**src/rtl/gaussian_sched.sv**
```systemverilog
// +--------------------------------------------------------------------------+
// | Module  : gaussian_sched                                                 |
// | Brief   : raster-scan window read / filter handshake / writeback         |
// |           scheduler for the gaussian filter path.                        |
// |           Option macro: GAUSS_BORDER_COPY_EN (border pixels copy the     |
// |           window centre byte instead of writing 0).                      |
// | Revision: 1.0                                                            |
// +--------------------------------------------------------------------------+
`default_nettype none

module gaussian_sched #(
  parameter int BITS    = 8,
  parameter int WIDTH   = 7,
  parameter int ADDRLEN = 21,
  parameter int MASKLEN = 392,
  parameter int IMG_W   = 640,
  parameter int IMG_H   = 480,
  parameter int RD_LAT  = 1
) (
  input  logic               clk,
  input  logic               rst,
  input  logic               start,
  output logic               busy,
  output logic               done,
  output logic               ren,
  output logic [ADDRLEN-1:0] raddr,
  input  logic [MASKLEN-1:0] rdata,
  output logic               win_valid,
  input  logic               win_ready,
  output logic [MASKLEN-1:0] win_data,
  input  logic               res_valid,
  input  logic [BITS-1:0]    res_pixel,
  output logic               wen,
  output logic [ADDRLEN-1:0] waddr,
  output logic [BITS-1:0]    wdata,
  output logic               writefile
);

  localparam int c_R      = WIDTH / 2;
  localparam int c_COL_W  = (IMG_W > 1) ? $clog2(IMG_W) : 1;
  localparam int c_ROW_W  = (IMG_H > 1) ? $clog2(IMG_H) : 1;
  localparam int c_LAT_W  = (RD_LAT > 1) ? $clog2(RD_LAT) : 1;
  localparam int c_CENTRE = ((WIDTH * WIDTH) / 2) * BITS;

  localparam logic [c_COL_W-1:0] c_COL_LO   = c_COL_W'(c_R);
  localparam logic [c_COL_W-1:0] c_COL_HI   = c_COL_W'(IMG_W - c_R);
  localparam logic [c_COL_W-1:0] c_COL_LAST = c_COL_W'(IMG_W - 1);
  localparam logic [c_ROW_W-1:0] c_ROW_LO   = c_ROW_W'(c_R);
  localparam logic [c_ROW_W-1:0] c_ROW_HI   = c_ROW_W'(IMG_H - c_R);
  localparam logic [c_ROW_W-1:0] c_ROW_LAST = c_ROW_W'(IMG_H - 1);
  localparam logic [c_LAT_W-1:0] c_LAT_LAST = c_LAT_W'(RD_LAT - 1);

  typedef enum logic [2:0] {
    S_IDLE    = 3'd0,
    S_NEXT    = 3'd1,
    S_RWAIT   = 3'd2,
    S_ISSUE   = 3'd3,
    S_COLLECT = 3'd4,
    S_WRBORD  = 3'd5,
    S_WRITE   = 3'd6,
    S_FIN     = 3'd7
  } state_t;

  state_t               r_state;
  state_t               w_state_nxt;
  logic                 r_busy;
  logic                 r_done;
  logic [c_ROW_W-1:0]   r_row;
  logic [c_COL_W-1:0]   r_col;
  logic [ADDRLEN-1:0]   r_addr;
  logic [c_LAT_W-1:0]   r_lat_cnt;
  logic [MASKLEN-1:0]   r_win_data;
  logic [BITS-1:0]      r_wdata;

  logic w_border;
  logic w_last;
  logic w_take_read;
  logic w_start_acc;
  logic w_latch;

  assign w_border = (r_row < c_ROW_LO) || (r_row >= c_ROW_HI) ||
                    (r_col < c_COL_LO) || (r_col >= c_COL_HI);
  assign w_last   = (r_row == c_ROW_LAST) && (r_col == c_COL_LAST);

`ifdef GAUSS_BORDER_COPY_EN
  assign w_take_read = 1'b1;
`else
  assign w_take_read = ~w_border;
`endif

  always_ff @(posedge clk or posedge rst) begin
    if (rst) r_state <= S_IDLE;
    else     r_state <= w_state_nxt;
  end

  always_comb begin
    w_state_nxt = r_state;
    ren         = 1'b0;
    win_valid   = 1'b0;
    wen         = 1'b0;
    writefile   = 1'b0;
    w_start_acc = 1'b0;
    w_latch     = 1'b0;
    case (r_state)
      S_IDLE: begin
        if (start) begin
          w_start_acc = 1'b1;
          w_state_nxt = S_NEXT;
        end
      end
      S_NEXT: begin
        if (w_take_read) begin
          ren         = 1'b1;
          w_state_nxt = S_RWAIT;
        end else begin
          w_state_nxt = S_WRBORD;
        end
      end
      S_RWAIT: begin
        if (r_lat_cnt == c_LAT_LAST) begin
          w_latch     = 1'b1;
          // Border reads (copy build only) skip the filter entirely.
          w_state_nxt = w_border ? S_WRITE : S_ISSUE;
        end
      end
      S_ISSUE: begin
        win_valid = 1'b1;
        if (win_ready) w_state_nxt = S_COLLECT;
      end
      S_COLLECT: begin
        if (res_valid) w_state_nxt = S_WRITE;
      end
      S_WRBORD: w_state_nxt = S_WRITE;
      S_WRITE: begin
        wen         = 1'b1;
        w_state_nxt = w_last ? S_FIN : S_NEXT;
      end
      S_FIN: begin
        writefile   = 1'b1;
        w_state_nxt = S_IDLE;
      end
      default: w_state_nxt = S_IDLE;
    endcase
  end

  always_ff @(posedge clk or posedge rst) begin
    if (rst) begin
      r_busy     <= 1'b0;
      r_done     <= 1'b0;
      r_row      <= '0;
      r_col      <= '0;
      r_addr     <= '0;
      r_lat_cnt  <= '0;
      r_win_data <= '0;
      r_wdata    <= '0;
    end else begin
      if (w_start_acc) begin
        r_busy <= 1'b1;
        r_done <= 1'b0;
        r_row  <= '0;
        r_col  <= '0;
        r_addr <= '0;
      end
      if (r_state == S_FIN) begin
        r_busy <= 1'b0;
        r_done <= 1'b1;
      end
      if (r_state == S_NEXT)       r_lat_cnt <= '0;
      else if (r_state == S_RWAIT) r_lat_cnt <= r_lat_cnt + c_LAT_W'(1);
      if (w_latch) begin
        r_win_data <= rdata;
`ifdef GAUSS_BORDER_COPY_EN
        if (w_border) r_wdata <= rdata[c_CENTRE +: BITS];
`endif
      end
      if (r_state == S_WRBORD)             r_wdata <= '0;
      if (r_state == S_COLLECT && res_valid) r_wdata <= res_pixel;
      // Address tracks row*IMG_W+col incrementally; wrap never needs a multiply.
      if (r_state == S_WRITE && !w_last) begin
        r_addr <= r_addr + ADDRLEN'(1);
        if (r_col == c_COL_LAST) begin
          r_col <= '0;
          r_row <= r_row + c_ROW_W'(1);
        end else begin
          r_col <= r_col + c_COL_W'(1);
        end
      end
    end
  end

  assign busy     = r_busy;
  assign done     = r_done;
  assign raddr    = r_addr;
  assign waddr    = r_addr;
  assign win_data = r_win_data;
  assign wdata    = r_wdata;

endmodule

`default_nettype wire

```
**config.mk**
```make
export PLATFORM = asap7
export DESIGN_NAME = gaussian_sched
export DESIGN_NICKNAME = d
export VERILOG_FILES = /design/src/rtl/gaussian_sched.sv
export SDC_FILE = /design/constraint.sdc
export NUM_CORES = 1
export LEC_CHECK = 0
export ABC_AREA = 1
export BUFFER_PORTS_ARGS = -buffer_cell BUFx4_ASAP7_75t_R
export CAP_MARGIN = 25
export CORE_MARGIN = 2.5
export CORE_UTILIZATION = 35
export CORNER = WC
export DETAILED_ROUTE_END_ITERATION = 12
export PLACE_DENSITY = 0.57
export SYNTH_ARGS = -nofsm -noshare
export SYNTH_HDL_FRONTEND = slang
export SYNTH_SLANG_ARGS = --single-unit
```
**constraint.sdc**
```tcl
# times in ps, capacitances in fF
create_clock -name clk -period 3060 [get_ports clk]
set_input_delay 306 -clock clk [delete_from_list [all_inputs] [get_ports clk]]
set_output_delay 306 -clock clk [all_outputs]
set_load 1 [all_outputs]
```
==> results of run 1 <==
==> layout make-up <==
type	instances	area [sq um]
fillers	4398	427.8
flip-flops and latches	446	169.1
multi-input cells	1033	96.26
repair buffers	877	89.65
inverters	462	20.35
tie cells	446	19.51
clock buffers	37	9.754
well taps	268	7.815
clock inverters	9	0.6853
==> power groups by stage <==
stage | clock network [mW] | registers, mW | logic, mW
2_1_floorplan | 0 | 0.240 | 0.208
3_3_place_gp | 0 | 0.240 | 0.352
3_5_place_dp | 0 | 0.240 | 0.354
4_1_cts | 0.103 | 0.237 | 0.356
5_1_grt | 0.107 | 0.240 | 0.372
6_report | 0.101 | 0.237 | 0.353
==> critical path, stage by stage, from the launching register on <==
cell and delay (ps):
DFFASRHQNx1 110, INVx2 33, AND3x1 112, BUFx5 124, BUFx3 131, BUFx5 130
AND3x1 72, AO21x1 28
==> metal layers <==
layer	track usage, %	part of all wire [%]
M3	19.77	41
M5	4.505	8.3
M4	10.00	21
M6	0	0
M2	20.67	30
M7	0	0
==> sequential cells by signal, summed over array words and instances, names as in the netlist <==
| name | flops |
|---|---|
| r_row | 9 |
| win_data | 392 |
| r_state | 3 |
| r_lat_cnt | 1 |
| done | 1 |
| busy | 1 |
| raddr | 21 |
| wdata | 8 |
| r_col | 10 |
==> cells in the final DEF (no fill, tap or decap), drive strengths merged <==
cell type  instances
TIEHI            446
XNOR2              2
OR4                2
BUF              914
NAND3             13
AOI22              2
OR2                1
AND3             407
OR3                5
AOI21             20
NOR2              45
AO21             404
OAI22             16
XOR2              14
INV              471
AND2              15
NOR3               5
AO22               8
OAI21             24
DFFASRHQN        446
OA21               6
NAND2             44
==> metrics by stage <==
step	utilization, %	power, mW
3_3_place_gp	47.89	0.5921
6_report	49.13	0.6914
4_1_cts	49.13	0.6968
5_1_grt	49.13	0.7187
2_1_floorplan	-	0.4480
3_5_place_dp	47.89	0.5945
==> worst max path at each step <==
stage,endpoint,slack (ps),cells past startpoint
after global routing,win_data[361]$_DFFE_PP0P_,2152,7
after global placement,win_data[362]$_DFFE_PP0P_,2215,7
after floorplan,busy$_DFFE_PP0P_,566,1
after CTS,ren,2189,7
final,win_data[359]$_DFFE_PP0P_,2163,7
after detailed placement,win_data[359]$_DFFE_PP0P_,2205,7
==> kinds of logic after synthesis <==
| family | share of synthesized area (%) |
|---|---|
| xor+xnor | 0.8602 |
| other cells | 0.01466 |
| flops | 56.68 |
| compound gates | 15.00 |
| simple gates | 16.40 |
| buf+inv | 11.04 |
==> impl_metrics.json, run 1 <==
{
  "clkPwrFrac_pct": 14.6,
  "worstPathArrival_ps": 1003,
  "switchingPower_mw": 0.2421,
  "hold_violations": 0,
  "port_buffers": 852,
  "clock_latency_ps": 141,
  "yosysSeqAreaShare_pct": 56.68,
  "holdPathEnd": "busy$_DFFE_PP0P_",
  "synth_common_cells": "INVx1, DFFASRHQNx1, AND3x1, AO21x1, BUFx2",
  "seq_power_share_pct": 34.3,
  "grt_max_degree": 91,
  "synthArstFlopShare_pct": 100.0,
  "holdWs_ps": 82.99,
  "gp_congestion": 0.6165,
  "grt_pass1_vias": 21596,
  "nets": 3698,
  "cts_buffers": 27,
  "synth_ff_type": "DFFASRHQNx1",
  "finalCritPeriodShare_pct": 29.31,
  "fin_ws_ps": 2163,
  "r2r_cells": 7,
  "synth.top_cell.area_share_pct": 56.68,
  "final_area_sq_um": 413.1,
  "rsz0062_at_grt": "false",
  "wl_m3_um": 4659,
  "syn_inst": 2108,
  "die_w_um": 34.19,
  "cts_tree": "built",
  "yosysTopAreaCell": "DFFASRHQNx1",
  "routed_wirelength_um": 11340,
  "hold_path_class": "register to register",
  "setup.worst_path.start_class": "register",
  "dp_slack_ps": 2205,
  "min_from": "busy$_DFFE_PP0P_",
  "timing.rr.end": "win_data[359]$_DFFE_PP0P_",
  "cts_setup_buffers": 0,
  "period_needed_ps": 896.8,
  "htreeDepth": 1,
  "clk_pin_slew_ps": 23,
  "p_leak_nw": 4493,
  "numClockSinks": 446,
  "cts.path.max_buffers": 3,
  "fmax_ghz": 1.115,
  "ant_nets": 0,
  "synth.area.top_cells": "DFFASRHQNx1, AND3x1, AO21x1",
  "skew_ps": 13.90,
  "final-max-slew-violation-count": 0,
  "cts-resized-gates": 0,
  "vias": 24719,
  "layout-drive-gt1-share_pct": 29.46,
  "vias_per_cell": 6.909,
  "hpwl_um": 8928,
  "final_cells": 3578,
  "crit_path_end_kind": "register",
  "wl_m4_um": 2352,
  "drc": 0,
  "io_pins": 853,
  "swShare_pct": 35.01,
  "setup_violations": 0,
  "tightest_slew_ps": 282.9,
  "worstPathMaxFanout": 87,
  "cts_hold_buffers": 0,
  "grt_remaining_overflow": 0,
  "syn_area_per_cell_sq_um": 0.1415,
  "initial_core_util_pct": 35.48,
  "initialDrtViolationCount": 605,
  "wire_per_inst_um": 3.169,
  "internal-power_mw": 0.4448,
  "startpoint": "r_state[1]$_DFFE_PP0P_",
  "criticalPathCategory": "register to register",
  "min_path_cells": 1,
  "placed_area_sq_um": 402.7,
  "track_usage_pct": 11.02,
  "m2_length_um": 3390,
  "grt_pass1_wl_um": 15460,
  "outcome": "completed",
  "rows": 107,
  "die_h_um": 34.19,
  "final.setup.tns_ps": 0,
  "core_sq_um": 840.9,
  "r2r-start": "r_state[1]$_DFFE_PP0P_",
  "yosys_warnings": 1,
  "synth_cell_types": 31,
  "synth_most_common_cell": "INVx1",
  "critPathRequiredTime_ps": 3166,
  "ys_seq_elements": 446,
  "dp.cells": 3532,
  "power_frac_comb_pct": 51.1,
  "firstDrtPassIters": 4,
  "maxSlewHeadroom_pct": 11.60,
  "die_area_sq_mm": 0.001169,
  "pwr_density_cell_mw_per_mm2": 1674,
  "cap_violations": 0,
  "area_growth_pct": 38.48,
  "ir_drop_v": 0.0005025,
  "n_antenna_cell": 0,
  "cts-root-buf": "BUFx8",
  "syn_area_sq_um": 298.3,
  "r2r_slack_ps": 2163
}
Power figures use the tool's default switching activity.
==> inputs of run 2 (changes only) <==
ABC_AREA = 0   (was 1)
clock period = 880 ps   (was 3060 ps; I/O delays follow)
==> impl_metrics.json, run 2 <==
{
  "outcome": "completed",
  "synth.area.top_cells": "DFFASRHQNx1, OA21x2, NAND2x1",
  "r2r-start": "r_state[2]$_DFFE_PP0P_",
  "dp.cells": 3471,
  "io_pins": 853,
  "fin_ws_ps": 241.4,
  "rows": 106,
  "maxSlewHeadroom_pct": 14.98,
  "hold_path_class": "input pin to register",
  "ir_drop_v": 0.002062,
  "final-max-slew-violation-count": 0,
  "setup.worst_path.start_class": "register",
  "synthArstFlopShare_pct": 100.0,
  "holdPathEnd": "win_data[318]$_DFFE_PP0P_",
  "dp_slack_ps": 290.8,
  "hpwl_um": 8630,
  "worstPathArrival_ps": 551,
  "synth_ff_type": "DFFASRHQNx1",
  "pwr_density_cell_mw_per_mm2": 5989,
  "cts_buffers": 28,
  "die_area_sq_mm": 0.001150,
  "criticalPathCategory": "register to output pin",
  "synth_cell_types": 36,
  "grt_remaining_overflow": 0,
  "die_h_um": 33.91,
  "finalCritPeriodShare_pct": 72.56,
  "grt_pass1_wl_um": 15190,
  "largest_reg_flops": 392,
  "rsz0062_at_grt": "false",
  "syn_area_sq_um": 292.5,
  "period_needed_ps": 638.6,
  "setup_violations": 0,
  "hold_violations": 0,
  "clock_latency_ps": 144,
  "ant_nets": 0,
  "grt_pass1_vias": 22355,
  "crit_buf_inv": 1,
  "area_growth_pct": 51.62,
  "layout-drive-gt1-share_pct": 49.13,
  "firstDrtPassIters": 4,
  "timing.rr.end": "win_data[95]$_DFFE_PP0P_",
  "worstPathMaxFanout": 6,
  "port_buffers": 852,
  "cts.path.max_buffers": 3,
  "nets": 4057,
  "cap_violations": 0,
  "initial_core_util_pct": 35.45,
  "synth_common_cells": "DFFASRHQNx1, INVx1, NAND2x1, OA21x2, BUFx2",
  "tightest_slew_ps": 272.1,
  "grt_max_degree": 148,
  "cts-root-buf": "BUFx8",
  "max_stage_delay_ps": 123,
  "vias": 24769,
  "p_leak_nw": 4566,
  "ys_seq_elements": 446,
  "yosys_warnings": 1,
  "crit_path_end_kind": "output pin",
  "yosysSeqAreaShare_pct": 57.79,
  "cts_tree": "built",
  "syn_inst": 2000,
  "fmax_ghz": 1.566,
  "core_sq_um": 825.3,
  "track_usage_pct": 10.77,
  "r2r_cells": 6,
  "drc": 0,
  "skew_ps": 16.26,
  "die_w_um": 33.91,
  "wire_per_inst_um": 2.728,
  "final_cell_mix": "BUFx4, DFFASRHQNx1, TIEHIx1, INVx1, BUFx2",
  "cpMaxStageDelayCell": "DFFASRHQNx1",
  "crit_chain": "OR2x2 -> AND5x1 -> OR4x1 -> OR2x2 -> NOR2x1 -> BUFx4",
  "critPathTopFamily": "simple AND/OR/NAND/NOR gates",
  "critPathRequiredTime_ps": 792,
  "crit_top_cell": "OR2x2",
  "holdWs_ps": 9.873,
  "initialDrtViolationCount": 413,
  "cts_setup_buffers": 0,
  "min_from": "rdata[318]",
  "htreeDepth": 1,
  "numClockSinks": 446,
  "n_antenna_cell": 0,
  "vias_per_cell": 6.287,
  "final_cells": 3940,
  "yosysTopAreaCell": "DFFASRHQNx1",
  "routed_wirelength_um": 10750,
  "startpoint": "r_col[0]$_DFFE_PP0P_",
  "clk_pin_slew_ps": 30,
  "r2r_slack_ps": 266,
  "final_common_cell": "BUFx4",
  "fillCellCount": 4379,
  "final.setup.tns_ps": 0,
  "synth.top_cell.area_share_pct": 57.79,
  "gp_congestion": 0.6362,
  "min_path_cells": 3,
  "syn_area_per_cell_sq_um": 0.1463
}
run 2: cell count changes after synthesis, moves of 11 or more:
cell,previous run,this run
AND3x1,407,22
OAI22x1,16,0
OR3x1,5,27
BUFx2,155,114
XOR2x2,14,3
INVx1,458,446
NOR2x1,42,13
NAND3x1,12,0
AO21x1,404,24
OA21x2,6,400
NAND2x1,41,400
AOI21x1,20,3
run 2: cell families after synthesis:
family	count (synthesis)	synth area share, %
other cells	1	0.01495
fa+ha+maj	1	0.04485
flops	446	57.79
xor+xnor	9	0.4934
simple gates	515	15.68
compound gates	462	16.23
buf+inv	566	9.748
run 2: where the power goes:
part           switching (mW)  internal [mW]  leakage (nW)  total, mW
sequential              0.159          0.808          1140      0.968
combinational           0.531          0.776          3180       1.31
clock                   0.173          0.205           244      0.379
run 2: area by class of cell:
type / instances / area (sq um) / share of cell area (%)
flip-flops and latches: 446 / 169.1 / 38.12
repair buffers: 1296 / 120.7 / 27.22
multi-input cells: 987 / 94.93 / 21.40
inverters: 447 / 19.71 / 4.444
tie cells: 446 / 19.51 / 4.398
clock buffers: 41 / 10.75 / 2.423
well taps: 266 / 7.757 / 1.749
clock inverters: 11 / 1.108 / 0.2498
run 2: repair_timing:
action	in CTS	in global routing
endpoints found under the hold margin	400	39
resized for setup	0	0
hold buffers	400	15
run 2: worst max-delay path by stage:
stage	endpoint	slack (ps)	cells after the start
after CTS	ren	236	6
after detailed placement	raddr[6]$_DFFE_PP0P_	291	6
final	ren	241	6
after global routing	ren	219	6
after floorplan	busy$_DFFE_PP0P_	80	1
after global placement	raddr[6]$_DFFE_PP0P_	295	6
run 2: metrics by stage:
step / total power [mW] / util (%) / area, sq um
2_1_floorplan: 1.718 / - / 312.0
3_3_place_gp: 2.252 / 48.54 / 400.6
3_5_place_dp: 2.264 / 48.54 / 400.6
4_1_cts: 2.674 / 53.51 / 441.6
5_1_grt: 2.763 / 53.75 / 443.6
6_report: 2.656 / 53.75 / 443.6
run 2: routing by layer:
metal / vias up / global-route usage, % / routed length, um
M1: 8900 / - / -
M7: - / 0 / 4
M6: 2 / 0 / 0
M5: 6 / 4.011 / 799
M3: 1980 / 19.73 / 4569
M4: 523 / 7.957 / 1879
M2: 13358 / 21.75 / 3495
run 2: worst min-delay path: cells and delay by family:
kind | cells | cell delay, ps
AO/OA/AOI/OAI | 1 | 36
buffers and inverters | 2 | 61
==> inputs of run 3 (changes only) <==
ABC_AREA = 1   (was 0)
clock period = 660 ps   (was 880 ps; I/O delays follow)
==> impl_metrics.json, run 3 (same netlist as run 1, synthesis figures left out) <==
{
  "outcome": "complete, but fails checks",
  "violations": "slew limit",
  "firstDrtPassIters": 4,
  "cts-resized-gates": 0,
  "initial_core_util_pct": 35.48,
  "fmax_ghz": 1.616,
  "hold_violations": 0,
  "grt_pass1_vias": 24245,
  "die_area_sq_mm": 0.001169,
  "clk_pin_slew_ps": 24,
  "min_from": "rdata[276]",
  "routed_wirelength_um": 11840,
  "final.setup.tns_ps": 0,
  "r2r-start": "r_col[4]$_DFFE_PP0P_",
  "timing.rr.end": "r_col[9]$_DFFE_PP0P_",
  "numClockSinks": 446,
  "initialDrtViolationCount": 680,
  "final-max-slew-violation-count": 22,
  "wire_per_inst_um": 2.862,
  "setup_violations": 0,
  "cts_buffers": 27,
  "track_usage_pct": 11.49,
  "hold_path_class": "input pin to register",
  "pwr_density_cell_mw_per_mm2": 7231,
  "holdWs_ps": 8.015,
  "port_buffers": 852,
  "cts_setup_buffers": 0,
  "crit_path_end_kind": "output pin",
  "max_stage_delay_ps": 109,
  "maxSlewHeadroom_pct": -4.059,
  "skew_ps": 16.55,
  "drc": 0,
  "holdPathEnd": "win_data[276]$_DFFE_PP0P_",
  "r2r_cells": 7,
  "worstPathArrival_ps": 553,
  "cts_hold_buffers": 494,
  "htreeDepth": 1,
  "largest_reg_flops": 392,
  "die_h_um": 34.19,
  "layout-drive-gt1-share_pct": 39.65,
  "final_common_cell": "BUFx4",
  "rsz0062_at_grt": "false",
  "rows": 107,
  "io_pins": 853,
  "setup.worst_path.start_class": "register",
  "worstPathMaxFanout": 4,
  "cap_violations": 0,
  "ir_drop_v": 0.002532,
  "min_path_cells": 4,
  "dp.cells": 3543,
  "grt_pass1_wl_um": 16380,
  "finalCritPeriodShare_pct": 93.78,
  "core_sq_um": 840.9,
  "cts-root-buf": "BUFx8",
  "period_needed_ps": 619.0,
  "cts.path.max_buffers": 3,
  "vias_per_cell": 6.720,
  "criticalPathCategory": "register to output pin",
  "fillCellCount": 4349,
  "critPathTopFamily": "simple AND/OR/NAND/NOR gates",
  "crit_top_cell": "INVx1",
  "cpMaxStageDelayCell": "DFFASRHQNx1",
  "die_w_um": 34.19,
  "design_power_total_mw": 3.291,
  "hpwl_um": 9099,
  "n_antenna_cell": 0,
  "grt_remaining_overflow": 0,
  "p_leak_nw": 5062,
  "r2r_slack_ps": 71,
  "area_growth_pct": 52.57,
  "cts_tree": "built",
  "crit_buf_inv": 3,
  "grt_max_degree": 102,
  "tightest_slew_ps": 333.0,
  "critPathRequiredTime_ps": 594,
  "final_cells": 4137,
  "gp_congestion": 0.6117,
  "crit_chain": "INVx1 -> AND3x1 -> INVx1 -> AOI21x1 -> NOR3x1 -> AND2x2 -> BUFx4",
  "clock_latency_ps": 146,
  "ant_nets": 0,
  "final_cell_mix": "BUFx4, BUFx2, INVx1, DFFASRHQNx1, TIEHIx1",
  "vias": 27800,
  "nets": 4254
}
==> run 3: changes by cell type in the layout (fill, tap and decap cells not counted), moves of 17 or more <==
| cell | before | now |
|---|---|---|
| OA21x2 | 400 | 6 |
| AND3x1 | 22 | 407 |
| AO21x1 | 24 | 404 |
| NAND2x1 | 400 | 41 |
| BUFx2 | 430 | 562 |
| NOR2x1 | 13 | 42 |
| OR3x1 | 27 | 5 |
| AOI21x1 | 3 | 20 |
==> run 3: area by class of cell <==
cell class | instances | area, sq um | share of cell area [%]
clock buffers | 43 | 10.95 | 2.406
clock inverters | 6 | 0.5249 | 0.1153
inverters | 462 | 20.48 | 4.501
multi-input cells | 1033 | 96.26 | 21.15
flip-flops and latches | 446 | 169.1 | 37.15
well taps | 268 | 7.815 | 1.717
tie cells | 446 | 19.51 | 4.286
repair buffers | 1433 | 130.5 | 28.68
==> run 3: where the power goes <==
group          switching [mW]  leakage (nW)  internal, mW  total, mW
clock network           0.225           241         0.275      0.501
logic                   0.831          3840         0.859       1.69
registers               0.103           985         0.992       1.10
total                    1.16          5060          2.13       3.29
==> run 3: per-stage QoR <==
stage	util, %	area (sq um)	worst slack (ps)
finish	54.12	455.1	41.03
global route	54.12	455.1	16.71
CTS	53.68	451.4	29.98
detailed placement	48.03	403.9	87.98
global placement	48.03	403.9	95.41
floorplan	-	317.8	65.01
==> run 3: metal layers <==
metal | GRT usage (%) | vias to the layer above | wire [um]
M7 | 0 | - | 0
M1 | - | 9687 | -
M6 | 0 | 0 | 3
M2 | 23.52 | 15072 | 3718
M3 | 21.56 | 2423 | 5144
M5 | 3.919 | 12 | 829
M4 | 7.813 | 606 | 2146
==> run 3: worst max-delay path by stage <==
stage               cells past startpoint                    to                  from  slack [ps]
finish                                  7                   ren    r_row[6]$_DFF_PP0_          41
global placement                        7  r_col[5]$_DFFE_PP0P_    r_row[4]$_DFF_PP0_          95
floorplan                               1      busy$_DFFE_PP0P_                   rst          65
detailed placement                      7  r_col[2]$_DFFE_PP0P_  r_col[8]$_DFFE_PP0P_          88
CTS                                     7                   ren    r_row[6]$_DFF_PP0_          30
global route                            7                   ren    r_row[6]$_DFF_PP0_          17
==> run 3: tightest hold or removal path, delay by kind of cell <==
kind,cells,cell delay [ps]
buffers and inverters,2,62
and+or+nand+nor,1,25
AOI/OAI and AO/OA,1,26
